### src/rtl/fifo_wr_arb.sv
// ============================================================================
// Module   : fifo_wr_arb
// Brief    : Round-robin burst arbiter sharing one FIFO write port among
//            NUM_REQ valid/ready producers.
// Revision : 1.0 - initial release
// ============================================================================
`default_nettype none

module fifo_wr_arb #(
    parameter int NUM_REQ   = 4,
    parameter int WIDTH     = 8,
    parameter int MAX_BURST = 4
) (
    input  logic                       clk_i,
    input  logic                       srst_i,
    input  logic [NUM_REQ-1:0]         req_valid_i,
    input  logic [NUM_REQ*WIDTH-1:0]   req_data_i,
    output logic [NUM_REQ-1:0]         req_ready_o,
    output logic                       fifo_wr_en_o,
    output logic [WIDTH-1:0]           fifo_data_in_o,
    input  logic                       fifo_full_i,
    output logic [$clog2(NUM_REQ)-1:0] owner_o,
    output logic                       busy_o
);

    localparam int IDX_W = $clog2(NUM_REQ);

    typedef enum logic [0:0] {
        ST_IDLE = 1'b0,
        ST_OWN  = 1'b1
    } state_t;

    state_t           state_q, state_d;
    logic [IDX_W-1:0] rr_ptr_q, rr_ptr_d;
    logic [IDX_W-1:0] owner_q, owner_d;
    logic [3:0]       beat_cnt_q, beat_cnt_d;

    logic [IDX_W-1:0] pick;
    logic             any_valid;
    logic [IDX_W-1:0] gnt_idx;
    logic             gnt_vld;
    logic             xfer;

    function automatic logic [IDX_W-1:0] wrap_inc(input logic [IDX_W-1:0] idx);
        if (int'(idx) == NUM_REQ - 1) begin
            return '0;
        end
        return idx + 1'b1;
    endfunction

    // Scan from the farthest offset down so the nearest valid to rr_ptr wins.
    always_comb begin
        pick      = '0;
        any_valid = |req_valid_i;
        for (int k = NUM_REQ - 1; k >= 0; k--) begin
            int cand;
            cand = int'(rr_ptr_q) + k;
            if (cand >= NUM_REQ) begin
                cand = cand - NUM_REQ;
            end
            if (req_valid_i[cand]) begin
                pick = IDX_W'(cand);
            end
        end
    end

    always_comb begin
        gnt_vld = 1'b0;
        gnt_idx = pick;
        if (state_q == ST_IDLE) begin
            gnt_vld = any_valid;
        end else begin
            gnt_vld = req_valid_i[owner_q];
            gnt_idx = owner_q;
        end
        if (srst_i) begin
            gnt_vld = 1'b0;
        end
    end

    // Full gates the write combinationally so a full FIFO is never written.
    assign xfer = gnt_vld && !fifo_full_i;

    always_comb begin
        req_ready_o          = '0;
        req_ready_o[gnt_idx] = xfer;
    end

    assign fifo_wr_en_o   = xfer;
    assign fifo_data_in_o = gnt_vld ? req_data_i[int'(gnt_idx)*WIDTH +: WIDTH] : '0;
    assign owner_o        = owner_q;
    assign busy_o         = (state_q == ST_OWN) && !srst_i;

    always_comb begin
        state_d    = state_q;
        rr_ptr_d   = rr_ptr_q;
        owner_d    = owner_q;
        beat_cnt_d = beat_cnt_q;
        case (state_q)
            ST_IDLE: begin
                if (any_valid && !fifo_full_i) begin
                    owner_d = pick;
                    if (MAX_BURST == 1) begin
                        rr_ptr_d = wrap_inc(pick);
                    end else begin
                        state_d    = ST_OWN;
                        beat_cnt_d = 4'd1;
                    end
                end
            end
            ST_OWN: begin
                if (req_valid_i[owner_q]) begin
                    if (!fifo_full_i) begin
                        if (beat_cnt_q + 4'd1 == 4'(MAX_BURST)) begin
                            state_d    = ST_IDLE;
                            rr_ptr_d   = wrap_inc(owner_q);
                            beat_cnt_d = 4'd0;
                        end else begin
                            beat_cnt_d = beat_cnt_q + 4'd1;
                        end
                    end
                end else begin
                    // Owner dropped valid: give up the rest of the burst.
                    state_d    = ST_IDLE;
                    rr_ptr_d   = wrap_inc(owner_q);
                    beat_cnt_d = 4'd0;
                end
            end
            default: begin
                state_d = ST_IDLE;
            end
        endcase
    end

    always_ff @(posedge clk_i) begin
        if (srst_i) begin
            state_q    <= ST_IDLE;
            rr_ptr_q   <= '0;
            owner_q    <= '0;
            beat_cnt_q <= 4'd0;
        end else begin
            state_q    <= state_d;
            rr_ptr_q   <= rr_ptr_d;
            owner_q    <= owner_d;
            beat_cnt_q <= beat_cnt_d;
        end
    end

endmodule

`default_nettype wire

### config.mk
export PLATFORM = asap7
export DESIGN_NAME = fifo_wr_arb
export DESIGN_NICKNAME = d
export VERILOG_FILES = /design/src/rtl/fifo_wr_arb.sv
export SDC_FILE = /design/constraint.sdc
export NUM_CORES = 1
export LEC_CHECK = 0
export ABC_AREA = 1
export BUFFER_PORTS_ARGS = -buffer_cell BUFx2_ASAP7_75t_R
export CAP_MARGIN = 20
export CORE_AREA = 1 1 8.4 10.1
export CORNER = BC
export DETAILED_ROUTE_END_ITERATION = 16
export DIE_AREA = 0 0 9.4 11.1
export PLACE_DENSITY_LB_ADDON = 0.12
export SLEW_MARGIN = 0
export SYNTH_ARGS = -nofsm -noshare
export SYNTH_HDL_FRONTEND = slang
export SYNTH_SLANG_ARGS = --single-unit
### constraint.sdc
# times in ps, capacitances in fF
create_clock -name clk_i -period 220 [get_ports clk_i]
set_input_delay 11 -clock clk_i [delete_from_list [all_inputs] [get_ports clk_i]]
set_output_delay 11 -clock clk_i [all_outputs]
set_load 0.5 [all_outputs]
# After elaboration in Yosys (flattened, before gate mapping)
# Cells that the tools add are included.
dict set report totals {
  ff_bits 9
  elab_cells 94
}
dict set report classes {
  shift 1
  n_eq_ne 6
  n_lt_le_gt_ge 11
  add_sub_neg 9
  reduce_logical 10
  bitwise 2
  mux 51
}
# cell count
set ops {}
lappend ops {{less-than comparator 32 x 4 -> 1 bit (second input constant)} 4}
lappend ops {{2-to-1 mux 32 bit} 4}
lappend ops {{indexed part select 32 x 6 -> 8 bit} 1}
lappend ops {{2-to-1 mux 1 bit} 23}
lappend ops {{2-to-1 mux 2 bit} 11}
lappend ops {{2-to-1 mux 4 bit} 4}
lappend ops {{subtractor 3 x 3 -> 4 bit (second input constant)} 3}
lappend ops {{binary-select mux 1 bit (select 2 bit)} 5}
lappend ops {{greater-or-equal comparator 3 bit (second input constant)} 3}
lappend ops {{2-to-1 mux 8 bit} 1}
lappend ops {{one-hot mux 4 bit (2 select lines)} 1}
lappend ops {{adder 2 x 2 -> 3 bit (second input constant)} 2}
lappend ops {{less-than comparator 2 x 3 -> 1 bit (second input constant)} 2}
lappend ops {{adder 4 x 1 -> 4 bit (second input constant)} 1}
lappend ops {{bitwise AND 4 bit} 1}
lappend ops {{== test 4 x 3 -> 1 bit (second input constant)} 1}
lappend ops {{logical AND 1 bit} 4}
lappend ops {{!= test 2 x 1 -> 1 bit (second input constant)} 2}
lappend ops {{AND reduction 2 bit} 2}
lappend ops {{OR reduction 4 bit} 1}
lappend ops {{subtractor 2 x 3 -> 4 bit (second input constant)} 1}
lappend ops {{adder 2 x 1 -> 3 bit (second input constant)} 1}
lappend ops {{greater-or-equal comparator 2 x 3 -> 1 bit (second input constant)} 1}
lappend ops {{!= test 3 bit (second input constant)} 1}
lappend ops {{other kinds (9)} 10}

# Logic depth before layout (Yosys ltp)
# Gate-level depths: netlist of the first run.
dict set report depth {
  word_depth 16
  mapped_depth 13
}

# Worst setup path after synthesis of the first run
# Ideal clock, no wire load.
dict set report synth_timing {
  path_kind {flip-flop to output port}
  start {register rr_ptr_q[0]}
  end {output port fifo_data_in_o[1]}
  path_stages_with_launch 14
  path_slack_ps -14.2
  n_path_buf 1
  arrival_ps 223.2
  cell_sequence {DFFHQNx1 -> INVx1 -> NAND2x1 -> AOI21x1 -> NOR2x1 -> INVx1 -> NOR2x1 -> NOR2x1 -> OAI21x1 -> NAND2x2 -> BUFx6f -> AOI21x1 -> OAI21x1 -> AOI21x1}
}
dict set report synth_via {
  elab_chain_cells 13
  elab_cells_between_ends 34
}
# item line
set synth_lines {}
lappend synth_lines {{start: declaration} 34} ;# logic [IDX_W-1:0] rr_ptr_q, rr_ptr_d;
lappend synth_lines {{start signal: assignment} 143} ;# rr_ptr_q <= rr_ptr_d;
lappend synth_lines {{adder 2 x 2 -> 3 bit} 57} ;# cand = int'(rr_ptr_q) + k;
lappend synth_lines {{subtractor 3 x 3 -> 4 bit or greater-or-equal comparator 3 bit (tied branches)} {59, 58}}
lappend synth_lines {{2-to-1 mux 32 bit} 58} ;# if (cand >= NUM_REQ) begin
lappend synth_lines {{binary-select mux 1 bit (select 2 bit)} 61} ;# if (req_valid_i[cand]) begin
lappend synth_lines {{2-to-1 mux 1 bit (implied by the code) (2 in series)} 61}
lappend synth_lines {{2-to-1 mux 2 bit (3 in series)} 61}
lappend synth_lines {{2-to-1 mux 2 bit *} 61}
lappend synth_lines {{2-to-1 mux 2 bit *} 70} ;# if (state_q == ST_IDLE) begin
lappend synth_lines {{indexed part select 32 x 6 -> 8 bit *} 90} ;# assign fifo_data_in_o = gnt_vld ? req_data_i[int'(gnt_idx)*WIDTH +: WIDTH] : '0;
lappend synth_lines {{2-to-1 mux 8 bit *} 90}
lappend synth_lines {{end: declaration} 20} ;# output logic [WIDTH-1:0] fifo_data_in_o,
# Mark *: on every way between the ends. The rest lies on a longest branch, timed or not. The select of a mux whose other input is x is not followed.

# Final worst setup path of the first run
dict set report layout_timing {
  start {register rr_ptr_q[0]}
  end {output port fifo_data_in_o[4]}
}
# The elaborated chain is that of the path after synthesis.

==> results of run 1 <==
==> per-stage QoR <==
stage	TNS [ps]	hold slack [ps]	std cells	power (uW)	utilization, %
after floorplan	-117	25.9	216	350	-
after global placement	-230	48.2	349	417	44.1
after detailed placement	-246	48.4	349	418	44.1
after CTS	-612	16.5	357	475	45.3
after global routing	-751	17.9	358	499	45.6
final	-605	16.3	358	477	45.6
==> flip-flops by register name (all words and copies together) (netlist names) <==
signal / flops
state_q: 1
owner_o: 2
rr_ptr_q: 2
beat_cnt_q: 4
==> per-layer routing <==
layer	track usage (%)	up-vias	part of all wire [%]
M6	0	0	0
M5	1.71	0	3.5
M4	1.66	25	7.8
M1	-	849	-
M2	13.6	1010	40
M3	12.4	103	48
M7	0	-	0
==> synthesized netlist by cell type, drive strengths merged <==
cell type  count
BUF            8
OAI21         25
OR5            1
OA21           7
AOI211         1
XNOR2          1
NAND3          1
NAND2         20
AND2           7
AOI21         44
DFFHQN         9
INV           50
AND3           6
OA211          4
AO21          10
NOR2          17
OR4            1
XOR2           3
AND4           1
==> cell families (layout without fill, tap and decap cells) <==
kind of cell	count (synthesis)	after routing	synth area share (%)
and+or+nand+nor	54	54	22.6
xor gates and xnor gates	4	4	2.95
AOI/OAI and AO/OA	91	91	46.2
DFF	9	9	11.8
buffers and inverters	58	134	16.4
==> critical path, delay by kind of cell, from the launching register on <==
family                    cells  cell delay (ps)
DFF                           1               45
AOI/OAI and AO/OA             6               76
xor gates and xnor gates      1               20
and+or+nand+nor               3               39
buffers and inverters         3               50
==> path summary, 6_finish.rpt <==
path                            slack (ps)                 to  cells past startpoint     startpoint
worst max register to register          30      beat_cnt_q[3]                      8     owner_o[0]
worst max-delay path                   -54  fifo_data_in_o[4]                     13    rr_ptr_q[0]
worst min register to register          48      beat_cnt_q[2]                      2  beat_cnt_q[2]
worst min-delay path                    16      beat_cnt_q[2]                      4         srst_i
==> power by group through the flow <==
stage | Combinational [uW] | Clock (uW) | Sequential, uW
after floorplan | 273 | 0 | 77.1
after global placement | 339 | 0 | 78.0
after detailed placement | 340 | 0 | 78.1
after CTS | 350 | 47.9 | 76.5
after global routing | 372 | 49.9 | 77.0
final | 353 | 47.4 | 76.5
==> final cells by class <==
| type | instances | area [um2] |
|---|---|---|
| tap | 66 | 1.92 |
| multi-input combinational | 149 | 16.0 |
| inverter | 50 | 2.25 |
| timing repair inverter | 1 | 0.0729 |
| timing repair buffer | 79 | 6.60 |
| clock buffer | 4 | 0.292 |
| fill | 419 | 35.6 |
| sequential | 9 | 2.64 |
==> timing repair <==
item / CTS / global route
cloned: 2 / 0
hold endpoints to repair: 0 / 0
endpoints found under the setup margin: 12 / 12
pin swaps: 1 / 16
gates resized for setup: 12 / 4
hold buffers: 0 / 0
setup buffers: 2 / 1
==> out/qor.yml, run 1 <==
cts_sinks: 9
drt_iter0_drc: 13
cts_tree: "done"
crit_fanout: 8
swShare_pct: 46.9
core-area_um2: 65.4
clock_skew_ps: 1.26
crit_chain: "BUFx6f > XOR2x1 > OAI21x1 > NAND2x2 > OAI21x1 > NAND2x1 > OAI21x1 > NAND2x2 > BUFx6f > AOI21x1 > OAI21x1 > AOI21x1 > BUFx3"
ant_nets: 0
place_ws_ps: -23.7
grt_usage_pct: 6.07
layout_common_cells: "49 x BUFx2, 47 x INVx1, 44 x AOI21x1, 28 x BUFx3, 25 x OAI21x1"
synth_top_area_cell: "AOI21x1"
ys_seq_elements: 9
crit_top_cell: "OAI21x1"
maxSlewHeadroom_pct: 73.2
clkLatencyLatePin_ps: 29
period_share_pct: 125
syn2layout_area_growth_pct: 34.0
htree_levels: 1
via_per_inst: 5.55
drtPass1Iterations: 3
pin_count: 55
required_ps: 209
period_minus_slack_ps: 274
rows: 33
nets: 332
drive_gt1_share_pct: 39.0
diodes: 0
dr_wl_m4_um: 38
drt-m2-wl_um: 198
die-area_um2: 104
setup_viol: 12
layout_commonest_cell: "BUFx2"
final_hold_viol_count: 0
violations: "setup timing"
ir_drop_mv: 2.45
grt_pass1_wl_um: 848
slowest_delay_ps: 45
die_x_um: 9.40
wl_um: 489
drv_cap: 0
num_vias: 1987
synth_area_leaders: "AOI21x1 23%, OAI21x1 13%, DFFHQNx1 12%"
pwr-share-seq_pct: 16.0
worst_pin_slew_ps: 85.8
syn_area_per_cell_um2: 0.103
switchingPower_uw: 224
clkPwrFrac_pct: 9.9
p_per_area_nw_per_um2: 16000
clockBufferDepth: 2
p_leak_uw: 0.0176
post_synth_num_cell_types: 27
yosysTopAreaCellShare_pct: 23.1
cpMaxStageDelayCell: "DFFHQNx1"
clkTransAtPathRegs_ps: 14
end_kind: "output pin"
hold_path_class: "input port to flop"
place.detailed.hpwl_um: 415
internal_power_uw: 253
postLayoutCellArea_um2: 29.8
slew_violations: 0
startpoint_type: "flop"
syn_nets: 255
die_h_um: 11.1
status: "finished with violations"
synth_area_um2: 22.2
yosysWarnings: 1
fin_ws_ps: -54.2
grt_max_degree: 18
io_buffer_count: 54
cp.arrival_ps: 263
wl_per_cell_um: 1.37
grt-ovfl-total: 0
dpl_cell_area_um2: 28.9
cts-root-buf: "BUFx2"
grt_pass1_vias: 2008
max_freq_ghz: 3.65
grt_setup_unrepaired: "true"
power_frac_comb_pct: 74.0
seq_area_frac_synth_pct: 11.8
gp_congestion: 0.522
m3_length_um: 235
start_util_pct: 34.0
setup.worst_path.class: "flop to output pin"
remaining_drc_errors: 0
cts_buffers: 3
synth_cells: 216
(Power assumes the default switching activity.)
==> run 2, diff against run 1 <==
--- a/config.mk
+++ b/config.mk
@@ -7,12 +7,13 @@
 export LEC_CHECK = 0
 export ABC_AREA = 1
 export BUFFER_PORTS_ARGS = -buffer_cell BUFx2_ASAP7_75t_R
-export CAP_MARGIN = 20
+export CAP_MARGIN = 10
 export CORE_AREA = 1 1 8.4 10.1
 export CORNER = BC
 export DETAILED_ROUTE_END_ITERATION = 16
 export DIE_AREA = 0 0 9.4 11.1
 export PLACE_DENSITY_LB_ADDON = 0.12
+export REMOVE_ABC_BUFFERS = 1
 export SLEW_MARGIN = 0
 export SYNTH_ARGS = -nofsm -noshare
 export SYNTH_HDL_FRONTEND = slang
==> out/qor.yml, run 2 (same netlist as run 1, synthesis figures left out) <==
status: "finished with violations"
violations: "setup timing"
via_per_inst: 5.42
period_minus_slack_ps: 275
p_leak_uw: 0.0186
grt_max_degree: 18
drt_iter0_drc: 1
clock_skew_ps: 1.27
final_hold_viol_count: 0
drt-m2-wl_um: 198
crit_fanout: 8
drtPass1Iterations: 2
cp-startpoint: "rr_ptr_q[0]"
regToRegSetupSlack_ps: 16
hold-path-cell-count: 4
cp_top_family: "compound AO/OA/AOI/OAI gates"
fin_total_pwr_uw: 489
slowest_delay_ps: 45
grt_usage_pct: 6.28
syn2layout_area_growth_pct: 37.7
final_core_util_pct: 46.8
p_per_area_nw_per_um2: 16000
setup.worst_path.class: "flop to output pin"
io_buffer_count: 54
layout_commonest_cell: "BUFx2"
htree_levels: 1
fin_ws_ps: -55.1
cp.arrival_ps: 264
whs_endpoint: "beat_cnt_q[2]"
end_kind: "output pin"
die_h_um: 11.1
hp-start: "srst_i"
wl_um: 503
grt_setup_unrepaired: "true"
r2r-end: "beat_cnt_q[3]"
clkTransAtPathRegs_ps: 14
slew_violations: 0
cts-root-buf: "BUFx2"
grt_pass1_vias: 2022
drive_gt1_share_pct: 41.1
reg2reg_depth: 9
pin_count: 55
critPathBufInv: 3
top_register: "beat_cnt_q"
worst_pin_slew_ps: 50.9
diodes: 0
startpoint_type: "flop"
die_x_um: 9.40
place.detailed.hpwl_um: 415
remaining_drc_errors: 0
dr_wl_m4_um: 44
max_freq_ghz: 3.64
grt-ovfl-total: 0
clockBufferDepth: 2
ant_nets: 0
nFillCells: 421
cts_sinks: 9
wl_per_cell_um: 1.38
hold_path_class: "input port to flop"
start_util_pct: 34.0
cpMaxStageDelayCell: "DFFHQNx1"
largest_reg_flops: 4
rows: 33
drv_cap: 0
topRoutingLayerUsed: "M5"
required_ps: 209
nets: 339
crit_top_cell: "OAI21x1"
cts_buffers: 3
num_vias: 1977
cts_tree: "done"
m3_length_um: 242
ir_drop_mv: 3.08
gp_congestion: 0.548
setup_viol: 12
clkLatencyLatePin_ps: 29
cts_hold_buffers: 0
maxSlewHeadroom_pct: 84.1
layout_common_cells: "50 x BUFx2, 48 x INVx1, 44 x AOI21x1, 32 x BUFx3, 25 x OAI21x1"
core-area_um2: 65.4
regToRegStartpoint: "owner_o[0]"
crit_chain: "BUFx6f > XOR2x1 > OAI21x1 > NAND2x2 > OAI21x1 > NAND2x1 > OAI21x1 > NAND2x2 > BUFx6f > AOI21x1 > OAI21x1 > AOI21x1 > BUFx2"
die-area_um2: 104
period_share_pct: 125
grt_pass1_wl_um: 867
[run 2: per-layer routing]
metal	global-route usage (%)	up-vias
M4	1.82	24
M7	0	-
M1	-	864
M6	0	0
M5	1.79	0
M2	13.6	1004
M3	13.1	85
[run 2: worst max-delay path by stage]
stage                        endpoint  slack (ps)  cells past startpoint
finish              fifo_data_in_o[4]         -55                     13
global route        fifo_data_in_o[4]         -68                     14
CTS                 fifo_data_in_o[5]         -56                     14
detailed placement  fifo_data_in_o[4]         -24                     13
global placement    fifo_data_in_o[3]         -22                     14
floorplan              req_ready_o[1]         -78                     10
[run 2: power breakdown]
part | internal [uW] | switching [uW] | total, uW
Sequential | 69.9 | 7.43 | 77.3
Clock | 24.1 | 23.6 | 47.6
Combinational | 168 | 196 | 364
[run 2: worst reg2reg max path: cells and delay by family, from the launching register on]
family | cells | stage delay [ps]
DFF | 1 | 52
and+or+nand+nor | 3 | 35
xor gates and xnor gates | 1 | 19
AOI/OAI and AO/OA | 3 | 60
buffers and inverters | 2 | 30
[run 2: layout make-up]
cell class,count,area (um2),share of cell area [%]
Multi-Input combinational cell,149,16.2,52.7
Inverter,50,2.23,7.28
Timing Repair Buffer,86,7.32,23.9
Clock buffer,4,0.292,0.951
Sequential cell,9,2.65,8.66
Tap cell,66,1.92,6.28
Timing Repair inverter,1,0.0729,0.238
[run 2: timing repair]
action,4_1_cts,5_1_grt
gates resized for setup,17,1
setup buffers,4,5
cloned,2,0
setup endpoints to repair,13,13
pin swaps,6,3
[run 2: through the flow]
step	setup TNS, ps	area, um2	hold WS [ps]	setup slack [ps]	cells
floorplan	-904	20.8	25.9	-78.0	208
global placement	-237	29.0	48.8	-22.2	350
detailed placement	-251	29.0	49.2	-24.4	350
CTS	-638	30.1	18.2	-56.3	360
global route	-758	30.6	20.6	-67.5	365
finish	-618	30.6	17.6	-55.1	365
==> run 3, diff against run 2 <==
--- a/config.mk
+++ b/config.mk
@@ -8,10 +8,10 @@
 export ABC_AREA = 1
 export BUFFER_PORTS_ARGS = -buffer_cell BUFx2_ASAP7_75t_R
 export CAP_MARGIN = 10
-export CORE_AREA = 1 1 8.4 10.1
+export CORE_AREA = 1 1 9 10.8
 export CORNER = BC
 export DETAILED_ROUTE_END_ITERATION = 16
-export DIE_AREA = 0 0 9.4 11.1
+export DIE_AREA = 0 0 10 11.8
 export PLACE_DENSITY_LB_ADDON = 0.12
 export REMOVE_ABC_BUFFERS = 1
 export SLEW_MARGIN = 0
==> out/qor.yml, run 3 (same netlist as run 1, synthesis figures left out) <==
status: "finished with violations"
violations: "setup timing"
setup_viol: 12
ant_nets: 0
maxSlewHeadroom_pct: 83.7
htree_levels: 1
worst_pin_slew_ps: 52.0
cts-root-buf: "BUFx2"
die_x_um: 10
drt-m2-wl_um: 219
cts_tree: "done"
cts_sinks: 9
drt_iter0_drc: 15
clkPwrFrac_pct: 9.0
period_minus_slack_ps: 279
startpoint_type: "flop"
placed_cells_incl_taps: 355
slew_violations: 0
switchingPower_uw: 233
grt_pass1_wl_um: 867
nFillCells: 479
p_leak_uw: 0.0203
topRoutingLayerUsed: "M5"
start_util_pct: 28.8
cts_buffers: 3
nets: 344
grt-ovfl-total: 0
crit_fanout: 4
max_freq_ghz: 3.58
syn2layout_area_growth_pct: 43.5
postLayoutCellArea_um2: 31.9
wl_per_cell_um: 1.42
swShare_pct: 45.2
pwr-share-seq_pct: 15.1
gp_congestion: 0.547
fin_total_pwr_uw: 516
cpMaxStageDelayCell: "DFFHQNx2"
dr_wl_m4_um: 42
grt_pass1_vias: 1956
num_vias: 1995
final_cells: 376
setup.worst_path.class: "flop to output pin"
diodes: 0
crit_chain: "BUFx6f > XNOR2x2 > OAI21x1 > NAND2x2 > OAI21x1 > NAND2x1 > OAI21x1 > NAND2x2 > BUFx3 > NAND2x2 > INVx2 > AND3x1 > BUFx3"
remaining_drc_errors: 0
clkLatencyLatePin_ps: 29
clock_skew_ps: 1.36
place_ws_ps: -36.2
cts_hold_buffers: 0
internal_power_uw: 283
m3_length_um: 257
top_register: "beat_cnt_q"
core-area_um2: 77.2
cp.arrival_ps: 268
layout_common_cells: "46 x INVx1, 46 x BUFx2, 44 x AOI21x1, 37 x BUFx3, 25 x OAI21x1"
grt_setup_unrepaired: "true"
drv_cap: 0
grt_usage_pct: 5.59
pin_count: 55
drive_gt1_share_pct: 43.4
ir_drop_mv: 2.22
end_kind: "output pin"
wl_um: 534
power_frac_comb_pct: 75.9
required_ps: 209
io_buffer_count: 54
place.detailed.hpwl_um: 441
clkTransAtPathRegs_ps: 13
grt_max_degree: 17
via_per_inst: 5.31
rows: 36
slowest_delay_ps: 51
period_share_pct: 127
hold_path_class: "input port to flop"
die_h_um: 11.8
drtPass1Iterations: 3
p_per_area_nw_per_um2: 16200
clockBufferDepth: 2
fin_ws_ps: -59.3
dpl_cell_area_um2: 28.9
largest_reg_flops: 4
final_hold_viol_count: 0
die-area_um2: 118
[run 3: area by class of cell]
cell class                 count  area, um2  share of cell area (%)
clock buffer                   4      0.292                   0.913
tap                           72       2.10                    6.58
inverter                      50       2.29                    7.17
multi-input combinational    149       16.4                    51.3
timing repair buffer          92       8.19                    25.7
sequential                     9       2.67                    8.36
[run 3: worst paths after layout]
kind	from	to	slack, ps	depth (start not counted)
setup reg to reg	owner_o[0]	beat_cnt_q[3]	21	10
hold reg to reg	beat_cnt_q[2]	beat_cnt_q[2]	49	2
hold / removal	srst_i	beat_cnt_q[2]	18	4
setup / recovery	rr_ptr_q[0]	req_ready_o[0]	-59	13
[run 3: what timing repair did]
item / CTS / global route
cloned: 1 / 2
endpoints found under the setup margin: 13 / 13
resized for setup: 6 / 34
setup buffers: 4 / 10
pin swaps: 3 / 19
[run 3: per-layer routing]
metal  up-vias  global-route usage (%)
M2        1019                    12.5
M3          83                    11.4
M7           -                       0
M6           0                       0
M1         873                       -
M4          20                    1.66
M5           0                    1.41
[run 3: power groups by stage]
stage               clock, uW  sequential, uW  combinational [uW]
global placement            0            80.1                 334
CTS                      47.3            78.2                 349
detailed placement          0            80.2                 335
finish                   46.2            77.9                 392
global route             49.6            78.4                 411
floorplan                   0            83.2                 238
[run 3: metrics by stage]
step | setup TNS, ps | hold slack [ps] | utilization [%]
final | -696 | 17.6 | 41.4
after global placement | -361 | 48.7 | 37.5
after detailed placement | -386 | 48.5 | 37.5
after CTS | -682 | 18.0 | 38.6
after floorplan | -904 | 25.9 | -
after global routing | -831 | 20.3 | 41.4
[run 3: worst max-delay path: cells and delay by family, from the launching register on]
| family | cells | cell delay [ps] |
|---|---|---|
| AND/OR/NAND/NOR | 5 | 70 |
| buffers and inverters | 4 | 55 |
| flip-flops | 1 | 51 |
| AO/OA/AOI/OAI | 3 | 38 |
| XOR/XNOR | 1 | 23 |
